File: src/rtl/regfile_writeback_buffer_if.sv
// Bundle of producer, commit, read-forwarding and status signals around the writeback buffer.
// No logic or latency of its own; carries signals only.
// Backpressure: in_ready (slave -> master) holds off producers.
interface regfile_writeback_buffer_if #(
  parameter int DEPTH  = 4,
  parameter int DATA_W = 16,
  parameter int ADDR_W = 2
);
  localparam int CNT_W = $clog2(DEPTH) + 1;

  // producer side
  logic              in_valid;
  logic              in_ready;
  logic [ADDR_W-1:0] in_reg;
  logic [DATA_W-1:0] in_data;
  // commit side
  logic              drain_en;
  logic [ADDR_W-1:0] WR;
  logic [DATA_W-1:0] WD;
  logic              RegWrite;
  // read path
  logic [ADDR_W-1:0] RR1;
  logic [ADDR_W-1:0] RR2;
  logic [DATA_W-1:0] rf_rd1;
  logic [DATA_W-1:0] rf_rd2;
  logic [DATA_W-1:0] RD1;
  logic [DATA_W-1:0] RD2;
  // status
  logic [CNT_W-1:0]  count;
  logic              empty;
  logic              full;

  // buffer side
  modport slave (
    input  in_valid, in_reg, in_data, drain_en, RR1, RR2, rf_rd1, rf_rd2,
    output in_ready, WR, WD, RegWrite, RD1, RD2, count, empty, full
  );

  // producer / register-file side
  modport master (
    output in_valid, in_reg, in_data, drain_en, RR1, RR2, rf_rd1, rf_rd2,
    input  in_ready, WR, WD, RegWrite, RD1, RD2, count, empty, full
  );
endinterface

File: src/rtl/regfile_writeback_buffer.sv
// In-order writeback FIFO in front of the register file, with read forwarding of pending results.
// Latency: a result enqueued at posedge N is presented for commit (RegWrite) during cycle N+1.
// Backpressure: in_ready = !full, independent of in_valid; a same-cycle pop does not reopen it.
module regfile_writeback_buffer #(
  parameter int DEPTH  = 4,
  parameter int DATA_W = 16,
  parameter int ADDR_W = 2
) (
  input  logic                        clock,
  input  logic                        reset,
  regfile_writeback_buffer_if.slave   bus
);
  localparam int PTR_W = $clog2(DEPTH);
  localparam int CNT_W = PTR_W + 1;

  typedef struct packed {
    logic [ADDR_W-1:0] rg;
    logic [DATA_W-1:0] dat;
  } entry_t;

  entry_t             r_mem [DEPTH];
  logic [PTR_W-1:0]   r_wr_ptr;
  logic [PTR_W-1:0]   r_rd_ptr;
  logic [CNT_W-1:0]   r_count;

  logic               w_empty;
  logic               w_full;
  logic               w_push;
  logic               w_pop;
  entry_t             w_head;
  logic [PTR_W-1:0]   w_idx;
  logic [DATA_W-1:0]  w_rd1;
  logic [DATA_W-1:0]  w_rd2;

  assign w_empty = (r_count == '0);
  assign w_full  = (r_count == CNT_W'(DEPTH));
  // Register 0 is hardwired: such results are accepted but dropped.
  assign w_push  = bus.in_valid && !w_full && (bus.in_reg != '0);
  // Reset discards pending entries, so nothing commits during a reset cycle.
  assign w_pop   = !w_empty && bus.drain_en && !reset;
  assign w_head  = r_mem[r_rd_ptr];

  assign bus.in_ready = !w_full;
  assign bus.RegWrite = w_pop;
  assign bus.WR       = w_empty ? '0 : w_head.rg;
  assign bus.WD       = w_empty ? '0 : w_head.dat;
  assign bus.count    = r_count;
  assign bus.empty    = w_empty;
  assign bus.full     = w_full;
  assign bus.RD1      = w_rd1;
  assign bus.RD2      = w_rd2;

  // FIFO state: pointers, occupancy and entry storage.
  always_ff @(posedge clock) begin
    if (reset) begin
      r_wr_ptr <= '0;
      r_rd_ptr <= '0;
      r_count  <= '0;
    end else begin
      if (w_push) begin
        r_mem[r_wr_ptr] <= '{rg: bus.in_reg, dat: bus.in_data};
        r_wr_ptr        <= r_wr_ptr + PTR_W'(1);
      end
      if (w_pop) begin
        r_rd_ptr <= r_rd_ptr + PTR_W'(1);
      end
      case ({w_push, w_pop})
        2'b10:   r_count <= r_count + CNT_W'(1);
        2'b01:   r_count <= r_count - CNT_W'(1);
        default: r_count <= r_count;
      endcase
    end
  end

  // Forwarding: walk entries oldest to newest so the newest match wins; head included.
  always_comb begin
    w_rd1 = bus.rf_rd1;
    w_rd2 = bus.rf_rd2;
    w_idx = '0;
    for (int i = 0; i < DEPTH; i++) begin
      w_idx = r_rd_ptr + PTR_W'(i);
      if (CNT_W'(i) < r_count) begin
        if ((bus.RR1 != '0) && (r_mem[w_idx].rg == bus.RR1)) begin
          w_rd1 = r_mem[w_idx].dat;
        end
        if ((bus.RR2 != '0) && (r_mem[w_idx].rg == bus.RR2)) begin
          w_rd2 = r_mem[w_idx].dat;
        end
      end
    end
  end
endmodule

File: src/flat_wrapper.sv
// flat-port wrapper written by rule: the top's interface ports become plain ports
module regfile_writeback_buffer_flat 
#(
  parameter int DEPTH  = 4,
  parameter int DATA_W = 16,
  parameter int ADDR_W = 2
)
  (clock, reset, bus_in_valid, bus_in_reg, bus_in_data, bus_drain_en, bus_RR1, bus_RR2, bus_rf_rd1, bus_rf_rd2, bus_in_ready, bus_WR, bus_WD, bus_RegWrite, bus_RD1, bus_RD2, bus_count, bus_empty, bus_full);
  regfile_writeback_buffer_if #(.DEPTH(DEPTH), .DATA_W(DATA_W), .ADDR_W(ADDR_W)) bus_i ();
  input  logic clock;
  input  logic reset;
  input wire logic [$bits(bus_i.in_valid)-1:0] bus_in_valid;
  input wire logic [$bits(bus_i.in_reg)-1:0] bus_in_reg;
  input wire logic [$bits(bus_i.in_data)-1:0] bus_in_data;
  input wire logic [$bits(bus_i.drain_en)-1:0] bus_drain_en;
  input wire logic [$bits(bus_i.RR1)-1:0] bus_RR1;
  input wire logic [$bits(bus_i.RR2)-1:0] bus_RR2;
  input wire logic [$bits(bus_i.rf_rd1)-1:0] bus_rf_rd1;
  input wire logic [$bits(bus_i.rf_rd2)-1:0] bus_rf_rd2;
  output wire logic [$bits(bus_i.in_ready)-1:0] bus_in_ready;
  output wire logic [$bits(bus_i.WR)-1:0] bus_WR;
  output wire logic [$bits(bus_i.WD)-1:0] bus_WD;
  output wire logic [$bits(bus_i.RegWrite)-1:0] bus_RegWrite;
  output wire logic [$bits(bus_i.RD1)-1:0] bus_RD1;
  output wire logic [$bits(bus_i.RD2)-1:0] bus_RD2;
  output wire logic [$bits(bus_i.count)-1:0] bus_count;
  output wire logic [$bits(bus_i.empty)-1:0] bus_empty;
  output wire logic [$bits(bus_i.full)-1:0] bus_full;
  assign bus_i.in_valid = bus_in_valid;
  assign bus_i.in_reg = bus_in_reg;
  assign bus_i.in_data = bus_in_data;
  assign bus_i.drain_en = bus_drain_en;
  assign bus_i.RR1 = bus_RR1;
  assign bus_i.RR2 = bus_RR2;
  assign bus_i.rf_rd1 = bus_rf_rd1;
  assign bus_i.rf_rd2 = bus_rf_rd2;
  assign bus_in_ready = bus_i.in_ready;
  assign bus_WR = bus_i.WR;
  assign bus_WD = bus_i.WD;
  assign bus_RegWrite = bus_i.RegWrite;
  assign bus_RD1 = bus_i.RD1;
  assign bus_RD2 = bus_i.RD2;
  assign bus_count = bus_i.count;
  assign bus_empty = bus_i.empty;
  assign bus_full = bus_i.full;
  regfile_writeback_buffer #(.DEPTH(DEPTH), .DATA_W(DATA_W), .ADDR_W(ADDR_W)) u_core (.clock(clock), .reset(reset), .bus(bus_i));
endmodule
File: config.mk
export PLATFORM = ihp-sg13g2
export DESIGN_NAME = regfile_writeback_buffer_flat
export DESIGN_NICKNAME = d
export VERILOG_FILES = /design/src/rtl/regfile_writeback_buffer_if.sv /design/src/rtl/regfile_writeback_buffer.sv /design/src/flat_wrapper.sv
export SDC_FILE = /design/constraint.sdc
export NUM_CORES = 1
export LEC_CHECK = 0
export BUFFER_PORTS_ARGS = -buffer_cell sg13g2_buf_2
export CORE_MARGIN = 25
export CORE_UTILIZATION = 60
export DETAILED_ROUTE_END_ITERATION = 8
export PLACE_DENSITY = 0.88
export SLEW_MARGIN = 20
export SYNTH_ARGS = -nofsm -noshare
export SYNTH_HDL_FRONTEND = slang
export SYNTH_SLANG_ARGS = --single-unit
File: constraint.sdc
create_clock -name clock -period 3.6 [get_ports clock]
set_input_delay 0.72 -clock clock [delete_from_list [all_inputs] [get_ports clock]]
set_output_delay 0.72 -clock clock [all_outputs]
set_load 0.02 [all_outputs]
After elaboration in Yosys (flattened, before gate mapping):

Memory sizes are Yosys's and may differ from the RTL's. A register that Yosys moved wholly into a read port is not among the register bits.
Index checks and enable logic that the tools add are counted.

* register bits: 7
* memory bits (writable): 72
* bits of input ports: 58
* output and inout port bits: 57
* word-level logic and storage cells: 69
* memories kept: 1

Memories
* u_core.r_mem: words 4, bits a word 18, rd ports 4, clocked after memory_dff 1, wr ports 1, RTL line regfile_writeback_buffer.sv:21 `entry_t r_mem [DEPTH];`

* add/subtract/negate cells: 6
* $lt $le $gt $ge: 4
* equality and inequality tests: 11
* mux-type cells: 24
* reductions and logical operators: 20

Operator list (count)
* 16-bit 2-to-1 mux: 17
* 2-bit equality test: 8
* 1-bit logical AND: 12
* 2-bit nonzero test: 4
* 1-bit by 3-bit < comparator with 1-bit output (first input constant): 2
* 2-bit by 3-bit < comparator with 1-bit output (first input constant): 2
* 2-bit 2-to-1 mux: 3
* 3-bit case mux with 2 select lines: 1
* 2-bit by 1-bit adder with 2-bit output (second input constant): 2
* 2-bit adder (second input constant): 2
* 3-bit by 1-bit adder with 3-bit output (second input constant): 1
* 3-bit equality test (second input constant): 1
* 1-bit logical NOT: 3
* 3-bit logical NOT: 1
* 1-bit 2-to-1 mux: 3
* 3-bit by 1-bit subtractor with 3-bit output (second input constant): 1
* 2-bit by 1-bit equality test with 1-bit output (second input constant): 1
* 2-bit equality test (second input constant): 1

Logic depth before layout (Yosys ltp):

Gate-level depths: netlist of the first run.

* depth after elaboration: 10
* depth in mapped cells: 10
* depth with buffers taken out: 6

Worst setup path before layout of the first run:

OpenSTA, ideal clock, no wires.

* path type: input-to-output
* start: input port bus_RR2[1]
* end: output port bus_RD2[5]
* data arrival time: 1.655 ns
* required time: 2.880 ns
* path slack: 1.225 ns
* stages on the path: 10
* buffers on the path: 4
* cell sequence: buf_1 > nand2b_1 > nor2_1 > a22oi_1 > buf_8 > nand4_1 > buf_4 > buf_8 > nor2_2 > nor3_2

* longest elaborated chain between the ends: 10
* elaborated cells on any way between the ends: 17
* classes of those cells: eq/ne (4); mux (8); reduce/logical (5)

Ends and longest elaborated chain
* start: declaration: RTL line flat_wrapper.sv:17 `input wire logic [$bits(bus_i.RR2)-1:0] bus_RR2;`
* 2-bit equality test / 2-bit nonzero test (equally long branches): RTL line regfile_writeback_buffer.sv:86 `if ((bus.RR2 != '0) && (r_mem[w_idx].rg == bus.RR2)) begin`
* 1-bit logical AND: RTL line regfile_writeback_buffer.sv:86
* 16-bit 2-to-1 mux: RTL line regfile_writeback_buffer.sv:86
* 16-bit 2-to-1 mux: RTL line regfile_writeback_buffer.sv:82 `if (CNT_W'(i) < r_count) begin`
* 16-bit 2-to-1 mux: RTL line regfile_writeback_buffer.sv:86
* 16-bit 2-to-1 mux: RTL line regfile_writeback_buffer.sv:82
* 16-bit 2-to-1 mux: RTL line regfile_writeback_buffer.sv:86
* 16-bit 2-to-1 mux: RTL line regfile_writeback_buffer.sv:82
* 16-bit 2-to-1 mux: RTL line regfile_writeback_buffer.sv:86
* 16-bit 2-to-1 mux (*): RTL line regfile_writeback_buffer.sv:82
* end: declaration: RTL line flat_wrapper.sv:25 `output wire logic [$bits(bus_i.RD2)-1:0] bus_RD2;`

Mark *: on every way between the ends. The rest lies on a longest branch, timed or not.

Worst setup path after layout of the first run:

* start: register u_core.r_rd_ptr[1]
* end: output port bus_RD2[14]

* longest elaborated chain between the ends: 10
* elaborated cells on any way between the ends: 16
* classes of those cells: add/sub (3); eq/ne (3); mux (6); reduce/logical (3); memory (1)

Ends and longest elaborated chain
* start: declaration: RTL line regfile_writeback_buffer.sv:23 `logic [PTR_W-1:0] r_rd_ptr;`
* start signal: assignment: RTL line regfile_writeback_buffer.sv:65 `r_rd_ptr <= r_rd_ptr + PTR_W'(1);`
* 2-bit by 1-bit adder with 2-bit output: RTL line regfile_writeback_buffer.sv:81 `w_idx = r_rd_ptr + PTR_W'(i);`
* memory 4 x 18 bit (*)
* 2-bit equality test: RTL line regfile_writeback_buffer.sv:86
* 1-bit logical AND: RTL line regfile_writeback_buffer.sv:86
* 16-bit 2-to-1 mux: RTL line regfile_writeback_buffer.sv:86
* 16-bit 2-to-1 mux: RTL line regfile_writeback_buffer.sv:82
* 16-bit 2-to-1 mux: RTL line regfile_writeback_buffer.sv:86
* 16-bit 2-to-1 mux: RTL line regfile_writeback_buffer.sv:82
* 16-bit 2-to-1 mux: RTL line regfile_writeback_buffer.sv:86
* 16-bit 2-to-1 mux (*): RTL line regfile_writeback_buffer.sv:82

Marks and branches as above.

==> results.md, run 1 <==
* Outcome: complete, but fails checks
* Failing checks: max-fanout violations
* Initial antenna violation count at 0
* Max Cap Viol at 0
* Seq/Total Area, Yosys at 31.6%
* Die height at 195 µm
* Layout Cells excl Fill at 946
* Max-slew violations at 0
* Root buf cell: buf_8
* Die Width at 195 µm
* Initial Util at 62.3%
* Critical path's top delay family: buffers and inverters
* Io pins at 115
* Critical path type: flop to output port
* CP max-delay cell: nand4_1
* Clock Latency Late Sink at 0.30 ns
* Compound-Gate Fraction of Synth Area at 4.39%
* CTS H-tree depth at 4
* Synth Instances at 717
* Wire per inst at 29.5 µm
* F_max at 313 MHz
* Row cnt at 37
* I/O Buffers at 114
* Post-synthesis mux area share at 33.9%
* Hold_sp: u_core.r_mem[2][14]
* Post-synthesis simple-gate area fraction at 20.4%
* Final number of setup-violating endpoints at 0
* Diodes inserted at 0
* CP Launch Type: flop
* Yosys cell types at 34
* Hold Crit Class: flop to flop
* R2R Path End: u_core.r_mem[3][10]
* Detail Route Antenna Nets at 0
* Final setup TNS at 0 ns
* Critical Path RT at 2.88 ns
* Pwr dens at 306 mW/mm²
* GP Congestion at 0.556
* Largest net degree at the start of global routing at 17
* CTS buffer count at 17
* Vias per Instance at 6.18
* Final WL at 27900 µm
* Tap cell count at 0
* Cell area after synthesis at 0.0126 mm²
* Max-fanout violation count at 1
* Die Area at 0.0379 mm²
* Gr usage total at 9.70%
* Number of synthesized register bits at 81
* CTS tree: built
* Core area at 0.0201 mm²
* DR pass1 iterations at 6
* Critical path endpoint category: output port
* Skew final at 0.00554 ns
* Hold slack final at 0.341 ns
* Most frequent cells in the layout: mux2_1, buf_2, nor2_1, dfrbpq_1, tiehi
* Worst hold stages at 1
* DR DRC count at 0
* Leak pwr at 0.451 µW
* Hold Fails Final Rpt at 0
* Final Cycle Share at 88.7%
* Clock slew at reported path FFs at 0.03 ns
* Hold buffers post-CTS at 0
* Sink of the worst hold path: u_core.r_mem[2][14]
* Peak supply drop at 0.0123 V
* Fillers at 900
* Most common cell after layout, fill and taps aside: mux2_1
* Ranking of synthesized cells by area: dfrbpq_1, mux2_1, mux4_1
* Syn avg cell area at 17.5 µm²
* Buffers and inverters on the worst path at 4
* Fin area at 0.0145 mm²
* Slowest Stage Delay on Critical Path at 0.36 ns
* Placed instance count at 914
* Critical path peak fanout at 8
* First-pass GRT wire length at 42600 µm
* Vias at 5851
* Crit-path cells: buf_1 -> buf_1 -> mux4_1 -> xnor2_1 -> nand3_1 -> nand4_1 -> buf_1 -> nor2_2 -> nor3_2 -> buf_2
* Post-cts gate resize count at 0
* Largest family of logic cells by synthesized area: multiplexers
* Final #Nets at 991
* Post-DP Area at 0.0137 mm²
* Setup Fix Bufs, Post-CTS at 0
* Pre-CTS WS at 0.764 ns
* Post-DP HPWL at 21900 µm
* XOR/XNOR Fraction of Synth Area at 1.97%
* Vias in the first global route at 5965
* Num Clock Sinks at 81
* Area delta synth->final at 15.9%
* Yosys Warn Count at 1
* Post-layout worst setup margin at 0.407 ns
* Maximum clock insertion buffer count at 2
* Top cell type by total area after synthesis: dfrbpq_1
* Fin crit period at 3.19 ns
* Flop2flop setup slack at 1.59 ns
* Area share of the largest cell type after synthesis at 31.6%
* WP depth at 10
* Arrival time worst endpoint at 2.47 ns
* Grt ovf at 0
* RSZ-0062 raised after global routing: false
* Initial DRC Count at 477
* Least-Margin Pin Slew at 0.636 ns
* R2R depth at 7
* Fraction of layout cells with a size suffix above 1 at 17.8%
* R2R Path Start: u_core.bus.count[0]
* Relative slew slack at 74.6%
* Most frequent cell on the critical path: buf_1
## final cells by class
class                      instances  area, µm²  share of cell area (%)
tie                               81        588                    4.04
inverter                           4       21.8                   0.150
timing repair buffer             183       1530                    10.5
clock buffer                      17        749                    5.15
clock inverter                    15       81.6                   0.561
multi-input combinational        565       7610                    52.3
sequential                        81       3970                    27.3
## where the power goes
part	switching [µW]	internal (µW)
clock	313	677
sequential	168	1520
combinational	914	855
## cell usage after synthesis
cell type,instances
nand3b_1,1
buf_2,9
xnor2_1,13
nor3_1,13
and3_1,5
dfrbpq_1,81
xor2_1,4
nor4_1,1
buf_8,15
buf_1,26
and2_1,23
a21oi_1,20
buf_4,13
o21ai_1,33
inv_1,4
nor2b_2,2
nor2_1,97
nor2_2,12
a21oi_2,1
mux2_1,184
nor2b_1,17
buf_16,3
mux4_1,24
and4_1,3
tiehi,1
a21o_1,1
nand2_1,34
a22oi_1,4
nand3_1,20
nand2b_1,19
nand4_1,6
nor3_2,22
or2_1,5
or3_1,1
## how the worst max path moves through the flow
| stage | from | to | slack, ns |
|---|---|---|---|
| finish | u_core.r_rd_ptr[1] | bus_RD2[14] | 0.41 |
| global route | u_core.r_rd_ptr[1] | bus_RD2[10] | 0.27 |
| CTS | u_core.r_rd_ptr[1] | bus_RD2[10] | 0.44 |
| detailed placement | bus_RR2[0] | bus_RD2[10] | 0.76 |
| global placement | bus_RR1[0] | bus_RD1[9] | 0.81 |
| floorplan | bus_RR2[1] | bus_RD2[5] | 1.22 |
## registers in the layout (all words and copies together), names as in the netlist, named ones only
signal            count
u_core.r_mem         72
u_core.r_wr_ptr       2
u_core.r_rd_ptr       2
u_core.bus.count      3
## cells by family (layout without fill, tap and decap cells)
family	Yosys count	after routing
XOR/XNOR	17	17
buffers and inverters	70	219
multiplexers	208	208
other	1	81
AND/OR/NAND/NOR	281	281
AO/OA/AOI/OAI	59	59
flip-flops	81	81
## routing by layer
| metal | part of all wire (%) | track usage (%) | wire (µm) |
|---|---|---|---|
| Metal5 | 0 | 0 | 0 |
| Metal4 | 5.3 | 0.640 | 1470 |
| Metal3 | 42 | 14.7 | 11700 |
| Metal2 | 53 | 24.7 | 14700 |
## worst reg2reg max path, stage by stage, from the launching register on
cell and delay [ns]:
dfrbpq_1 0.21, buf_1 0.18, nor2_2 0.09, a21oi_2 0.18, nor2b_2 0.19, nand3_1 0.54
buf_1 0.32, mux2_1 0.19
## through the flow
step	total power [µW]	utilization, %
6_report	4450	72.2
5_1_grt	4660	72.2
3_3_place_gp	3400	68.1
4_1_cts	4450	72.2
3_5_place_dp	3440	68.1
2_1_floorplan	3000	-
No activity file was read; power rests on OpenSTA's default activity.
==> inputs of run 2 (changes only) <==
--- a/config.mk
+++ b/config.mk
@@ -7,9 +7,9 @@
 export LEC_CHECK = 0
 export BUFFER_PORTS_ARGS = -buffer_cell sg13g2_buf_2
 export CORE_MARGIN = 25
-export CORE_UTILIZATION = 60
+export CORE_UTILIZATION = 50
 export DETAILED_ROUTE_END_ITERATION = 8
-export PLACE_DENSITY = 0.88
+export PLACE_DENSITY = 0.75
 export SLEW_MARGIN = 20
 export SYNTH_ARGS = -nofsm -noshare
 export SYNTH_HDL_FRONTEND = slang
==> results.md, run 2 (synthesis gave the netlist of run 1 again) <==
* Peak supply drop at 0.00354 V (-71%)
* Leak pwr at 0.701 µW (+56%)
* DR pass1 iterations at 4 (-2)
* Clock Latency Late Sink at 0.30 ns (about the same)
* Fin crit period at 3.21 ns (+0.0200 ns)
* Diodes inserted at 0 (unchanged)
* Critical path type: flop to output port
* Critical path peak fanout at 8 (unchanged)
* Initial DRC Count at 262 (-45%)
* Pwr dens at 304 mW/mm² (-0.65%)
* Die height at 208 µm (+7.1%)
* Critical Path RT at 2.88 ns (about the same)
* Row cnt at 41 (+11%)
* Final setup TNS at 0 ns (unchanged)
* Least-Margin Pin Slew at 0.589 ns (-0.0468 ns)
* Wire per inst at 28.8 µm (-2.5%)
* I/O Buffers at 114 (unchanged)
* Core area at 0.0245 mm² (+22%)
* Layout Cells excl Fill at 949 (+0.32%)
* Area of the multi-input gates at 0.00761 mm² (unchanged)
* Vias in the first global route at 5965 (unchanged)
* R2R depth at 8 (+1)
* Outcome: complete, but fails checks
* Detail Route Antenna Nets at 0 (unchanged)
* Tap cell count at 0 (unchanged)
* Maximum clock insertion buffer count at 2 (unchanged)
* Worst hold stages at 1 (unchanged)
* GP Congestion at 0.508 (-8.7%)
* CTS H-tree depth at 4 (unchanged)
* Num Clock Sinks at 81 (unchanged)
* Hold Fails Final Rpt at 0 (unchanged)
* Largest register FFs at 72 (unchanged)
* Vias per Instance at 6.02 (-2.7%)
* Post-layout worst setup margin at 0.387 ns (-0.0200 ns)
* Area delta synth->final at 16.1%
* Fraction of layout cells with a size suffix above 1 at 18.0% (+0.26 points)
* CTS tree: built
* Max-fanout violation count at 1 (unchanged)
* Failing checks: max-fanout violations
* Final number of setup-violating endpoints at 0 (unchanged)
* Hold buffers post-CTS at 0 (unchanged)
* Flop2flop setup slack at 1.73 ns (+0.14 ns)
* Hold_sp: u_core.r_mem[1][1]
* Fillers at 1317 (+46%)
* RSZ-0062 raised after global routing: false
* DR DRC count at 0 (unchanged)
* Post-cts gate resize count at 0 (unchanged)
* Final #Nets at 994 (+0.30%)
* Initial antenna violation count at 0 (unchanged)
* Max Cap Viol at 0 (unchanged)
* Top reg by flops: u_core.r_mem
* Critical path endpoint category: output port
* Io pins at 115 (unchanged)
* Hold slack final at 0.342 ns (+0.000512 ns)
* Sink of the worst hold path: u_core.r_mem[1][1]
* Skew final at 0.00485 ns (-0.000687 ns)
* Hold Crit Class: flop to flop
* R2R Path Start: u_core.bus.count[0]
* Final WL at 27300 µm (-2.1%)
* F_max at 311 MHz (-0.62%)
* Final Cycle Share at 89.2% (+0.56 points)
* Arrival time worst endpoint at 2.49 ns (+0.02 ns)
* Clock slew at reported path FFs at 0.03 ns (about the same)
* CTS buffer count at 17 (unchanged)
* Most frequent cells in the layout: mux2_1, buf_2, nor2_1, dfrbpq_1, tiehi
* Total power at 4430 µW (-0.46%)
* Grt ovf at 0 (unchanged)
* Setup Fix Bufs, Post-CTS at 0 (unchanged)
* Relative slew slack at 76.5% (+1.9 points)
* Sequential cell area at 0.00397 mm² (unchanged)
* Max-slew violations at 0 (unchanged)
* Root buf cell: buf_8
* Gr usage total at 8.37% (-1.3 points)
* R2R Path End: u_core.r_mem[0][15]
* First-pass GRT wire length at 41000 µm (-3.8%)
* Pre-CTS WS at 0.593 ns (-0.171 ns)
* Post-DP HPWL at 22100 µm (+0.94%)
* Initial Util at 51.3% (-11 points)
* Largest net degree at the start of global routing at 17 (unchanged)
* Die Width at 208 µm (+7.1%)
* Most common cell after layout, fill and taps aside: mux2_1
* Placed instance count at 917 (+0.33%)
* CP Launch Type: flop
* Vias at 5714 (-2.3%)
* Die Area at 0.0434 mm² (+15%)
[run 2: changes by cell type in the layout (fill, tap and decap cells not counted)]
cell   change
buf_2      +3
[run 2: power by group]
part / internal (µW) / total (µW) / switching (µW)
registers: 1520 / 1690 / 163
clock network: 677 / 983 / 306
logic: 860 / 1760 / 899
total: 3060 / 4430 / 1370
[run 2: final cells by class]
class,count,share of cell area [%]
tie cells,81,4.03
repair buffers,186,10.7
clock buffers,17,5.14
flip-flops and latches,81,27.2
inverters,4,0.149
multi-input cells,565,52.2
clock inverters,15,0.560
[run 2: worst max-delay path by stage]
stage | start | endpoint | slack, ns | depth (start not counted)
2_1_floorplan | bus_RR2[1] | bus_RD2[5] | 1.22 | 10
4_1_cts | flop | bus_RD2[11] | 0.31 | 9
6_report | flop | bus_RD2[11] | 0.39 | 9
3_5_place_dp | bus_RR2[0] | bus_RD2[3] | 0.59 | 9
5_1_grt | flop | bus_RD2[12] | 0.18 | 9
3_3_place_gp | bus_RR2[0] | bus_RD2[3] | 0.64 | 9
[run 2: critical path: stages (launching register included)]
cell and delay, ns:
dfrbpq_1 0.23, buf_1 0.27, mux4_1 0.37, and3_1 0.12
a22oi_1 0.46, buf_2 0.30, mux2_1 0.19, nor2_1 0.08
nor3_2 0.08, buf_2 0.10
[run 2: per-layer routing]
layer	routed length [µm]	GRT usage, %
Metal2	14600	21.2
Metal3	11900	13.1
Metal4	800	0.0820
Metal5	2	0
[run 2: stage by stage]
stage,instance area [µm²],util (%)
detailed placement,13700,56.2
global placement,13700,56.2
floorplan,13100,-
finish,14600,59.6
global route,14600,59.6
CTS,14600,59.6
==> inputs of run 3 (changes only) <==
--- a/config.mk
+++ b/config.mk
@@ -9,6 +9,7 @@
 export CORE_MARGIN = 25
 export CORE_UTILIZATION = 50
 export DETAILED_ROUTE_END_ITERATION = 8
+export GPL_TIMING_DRIVEN = 0
 export PLACE_DENSITY = 0.75
 export SLEW_MARGIN = 20
 export SYNTH_ARGS = -nofsm -noshare
==> results.md, run 3 (synthesis gave the netlist of run 1 again) <==
* Outcome: complete, but fails checks
* Failing checks: max-fanout violations
* Fraction of layout cells with a size suffix above 1 at 20.6% (+2.5 points)
* Grt ovf at 0 (unchanged)
* Slowest Stage Delay on Critical Path at 0.38 ns (-0.08 ns)
* Placed instance count at 955 (+4.1%)
* Max Cap Viol at 0 (unchanged)
* Root buf cell: buf_8
* Final WL at 32200 µm (+18%)
* Crit-path cells: buf_8 -> buf_1 -> mux4_1 -> and2_1 -> a22oi_1 -> buf_4 -> buf_8 -> buf_1 -> mux2_1 -> nor2_1 -> nor3_2 -> buf_2
* I/O Buffers at 109 (-4.4%)
* Most frequent cells in the layout: mux2_1, buf_2, nor2_1, dfrbpq_1, tiehi
* Clock power frac at 21.7% (-0.5 points)
* Hold Fails Final Rpt at 0 (unchanged)
* Critical Path RT at 2.88 ns (about the same)
* First-pass GRT wire length at 47600 µm (+16%)
* Wire per inst at 32.7 µm (+13%)
* RSZ-0062 raised after global routing: false
* Peak supply drop at 0.00766 V (+120%)
* Largest net degree at the start of global routing at 17 (unchanged)
* Diodes inserted at 0 (unchanged)
* Leak pwr at 0.679 µW (-3.2%)
* CP max-delay cell: mux4_1
* Initial antenna violation count at 0 (unchanged)
* CP Launch Type: flop
* CTS buffer count at 17 (unchanged)
* Hold slack final at 0.347 ns (+0.00496 ns)
* Critical path's top delay family: buffers and inverters
* Io pins at 115 (unchanged)
* Top reg by flops: u_core.r_mem
* Gr usage total at 9.99% (+1.6 points)
* Arrival time worst endpoint at 2.50 ns (about the same)
* Detail Route Antenna Nets at 0 (unchanged)
* GP Congestion at 0.509 (+0.28%)
* DR pass1 iterations at 4 (unchanged)
* Switching Share at 31.9% (+1.0 points)
* Num Clock Sinks at 81 (unchanged)
* Hold buffers post-CTS at 0 (unchanged)
* DR DRC count at 0 (unchanged)
* CTS tree: built
* Die Area at 0.0434 mm² (unchanged)
* F_max at 311 MHz (-0.17%)
* Vias at 6161 (+7.8%)
* CTS H-tree depth at 4 (unchanged)
* Initial DRC Count at 426 (+63%)
* Critical path type: flop to output port
* Layout Cells excl Fill at 987 (+4.0%)
* Initial Util at 51.3% (unchanged)
* Final setup TNS at 0 ns (unchanged)
* Critical path peak fanout at 8 (unchanged)
* Combinational share of power at 42.0% (+2.3 points)
* Buffers and inverters on the worst path at 6 (+3)
* Clock slew at reported path FFs at 0.03 ns (about the same)
* Maximum clock insertion buffer count at 2 (unchanged)
* Largest register FFs at 72 (unchanged)
* Relative slew slack at 82.7% (+6.2 points)
* Setup Fix Bufs, Post-CTS at 0 (unchanged)
* Least-Margin Pin Slew at 0.435 ns (-0.155 ns)
* Sequential power share at 36.3% (-1.8 points)
* Hold Crit Class: flop to flop
* Final #Nets at 1032 (+3.8%)
* Max-slew violations at 0 (unchanged)
* Vias in the first global route at 6134 (+2.8%)
* Final Cycle Share at 89.4% (+0.15 points)
* Final number of setup-violating endpoints at 0 (unchanged)
* Clock Latency Late Sink at 0.30 ns (about the same)
* Pwr dens at 302 mW/mm² (-0.76%)
* Total power at 4620 µW (+4.2%)
* Die height at 208 µm (unchanged)
* Row cnt at 41 (unchanged)
* Critical path endpoint category: output port
* Post-cts gate resize count at 0 (unchanged)
* Skew final at 0.00331 ns (-0.00154 ns)
* Area delta synth->final at 22.0%
* Die Width at 208 µm (unchanged)
* Post-layout util at 62.5% (+3.0 points)
* Vias per Instance at 6.24 (+3.7%)
* Internal at 3140 µW (+2.7%)
* Post-DP HPWL at 25900 µm (+17%)
* Max-fanout violation count at 1 (unchanged)
* Most common cell after layout, fill and taps aside: mux2_1
* Tap cell count at 0 (unchanged)
* Fin crit period at 3.22 ns (+0.00547 ns)
* Core area at 0.0245 mm² (unchanged)
* Switching power at 1470 µW (+7.6%)
## run 3: cell types whose count changed in the layout (fill, tap and decap cells not counted), sizes merged
cell and delta:
buf +38
## run 3: routing by layer
layer   vias to the layer above  track usage, %  routed length, µm
Metal1                     3061               -                  -
Metal2                     2856            24.9              16500
Metal3                      238            15.9              14100
Metal4                        6           0.184               1610
Metal5                        -               0                 23
## run 3: cell type report
type / count / area [µm²]
clock inverter: 15 / 81.6
multi-input combinational: 565 / 7610
tie: 81 / 588
fill: 1266 / 9170
buffer: 66 / 949
inverter: 4 / 21.8
sequential: 81 / 3970
timing repair buffer: 158 / 1340
clock buffer: 17 / 749
## run 3: stage by stage
| stage | area (µm²) | worst slack [ns] |
|---|---|---|
| floorplan | 13100 | 1.22 |
| detailed placement | 14500 | 0.464 |
| global placement | 14100 | 0.934 |
| finish | 15300 | 0.382 |
| CTS | 15300 | 0.321 |
| global route | 15300 | 0.198 |
## run 3: worst reg2reg max path, stage by stage, from the launching register on
cell,delay [ns]
dfrbpq_1,0.18
buf_4,0.09
buf_1,0.16
nor2_2,0.09
a21oi_2,0.18
nor2b_2,0.18
and3_1,0.14
buf_4,0.10
buf_1,0.30
buf_4,0.21
buf_1,0.25
mux2_1,0.22
## run 3: worst paths after layout
kind                            cells past startpoint  slack (ns)                 from             endpoint
worst min-delay path                                1        0.35   u_core.r_mem[1][5]   u_core.r_mem[1][5]
worst max-delay path                               12        0.38                 flop          bus_RD2[12]
worst min register to register                      1        0.35   u_core.r_mem[1][5]   u_core.r_mem[1][5]
worst max register to register                     11        1.38  u_core.bus.count[0]  u_core.r_mem[2][16]
## run 3: power by group through the flow
stage / Combinational, µW / Sequential [µW] / Clock, µW
after floorplan: 1370 / 1630 / 0
after global placement: 1850 / 1670 / 0
after detailed placement: 1930 / 1680 / 0
after CTS: 1940 / 1670 / 1000
after global routing: 2090 / 1700 / 1050
final: 1940 / 1680 / 1000
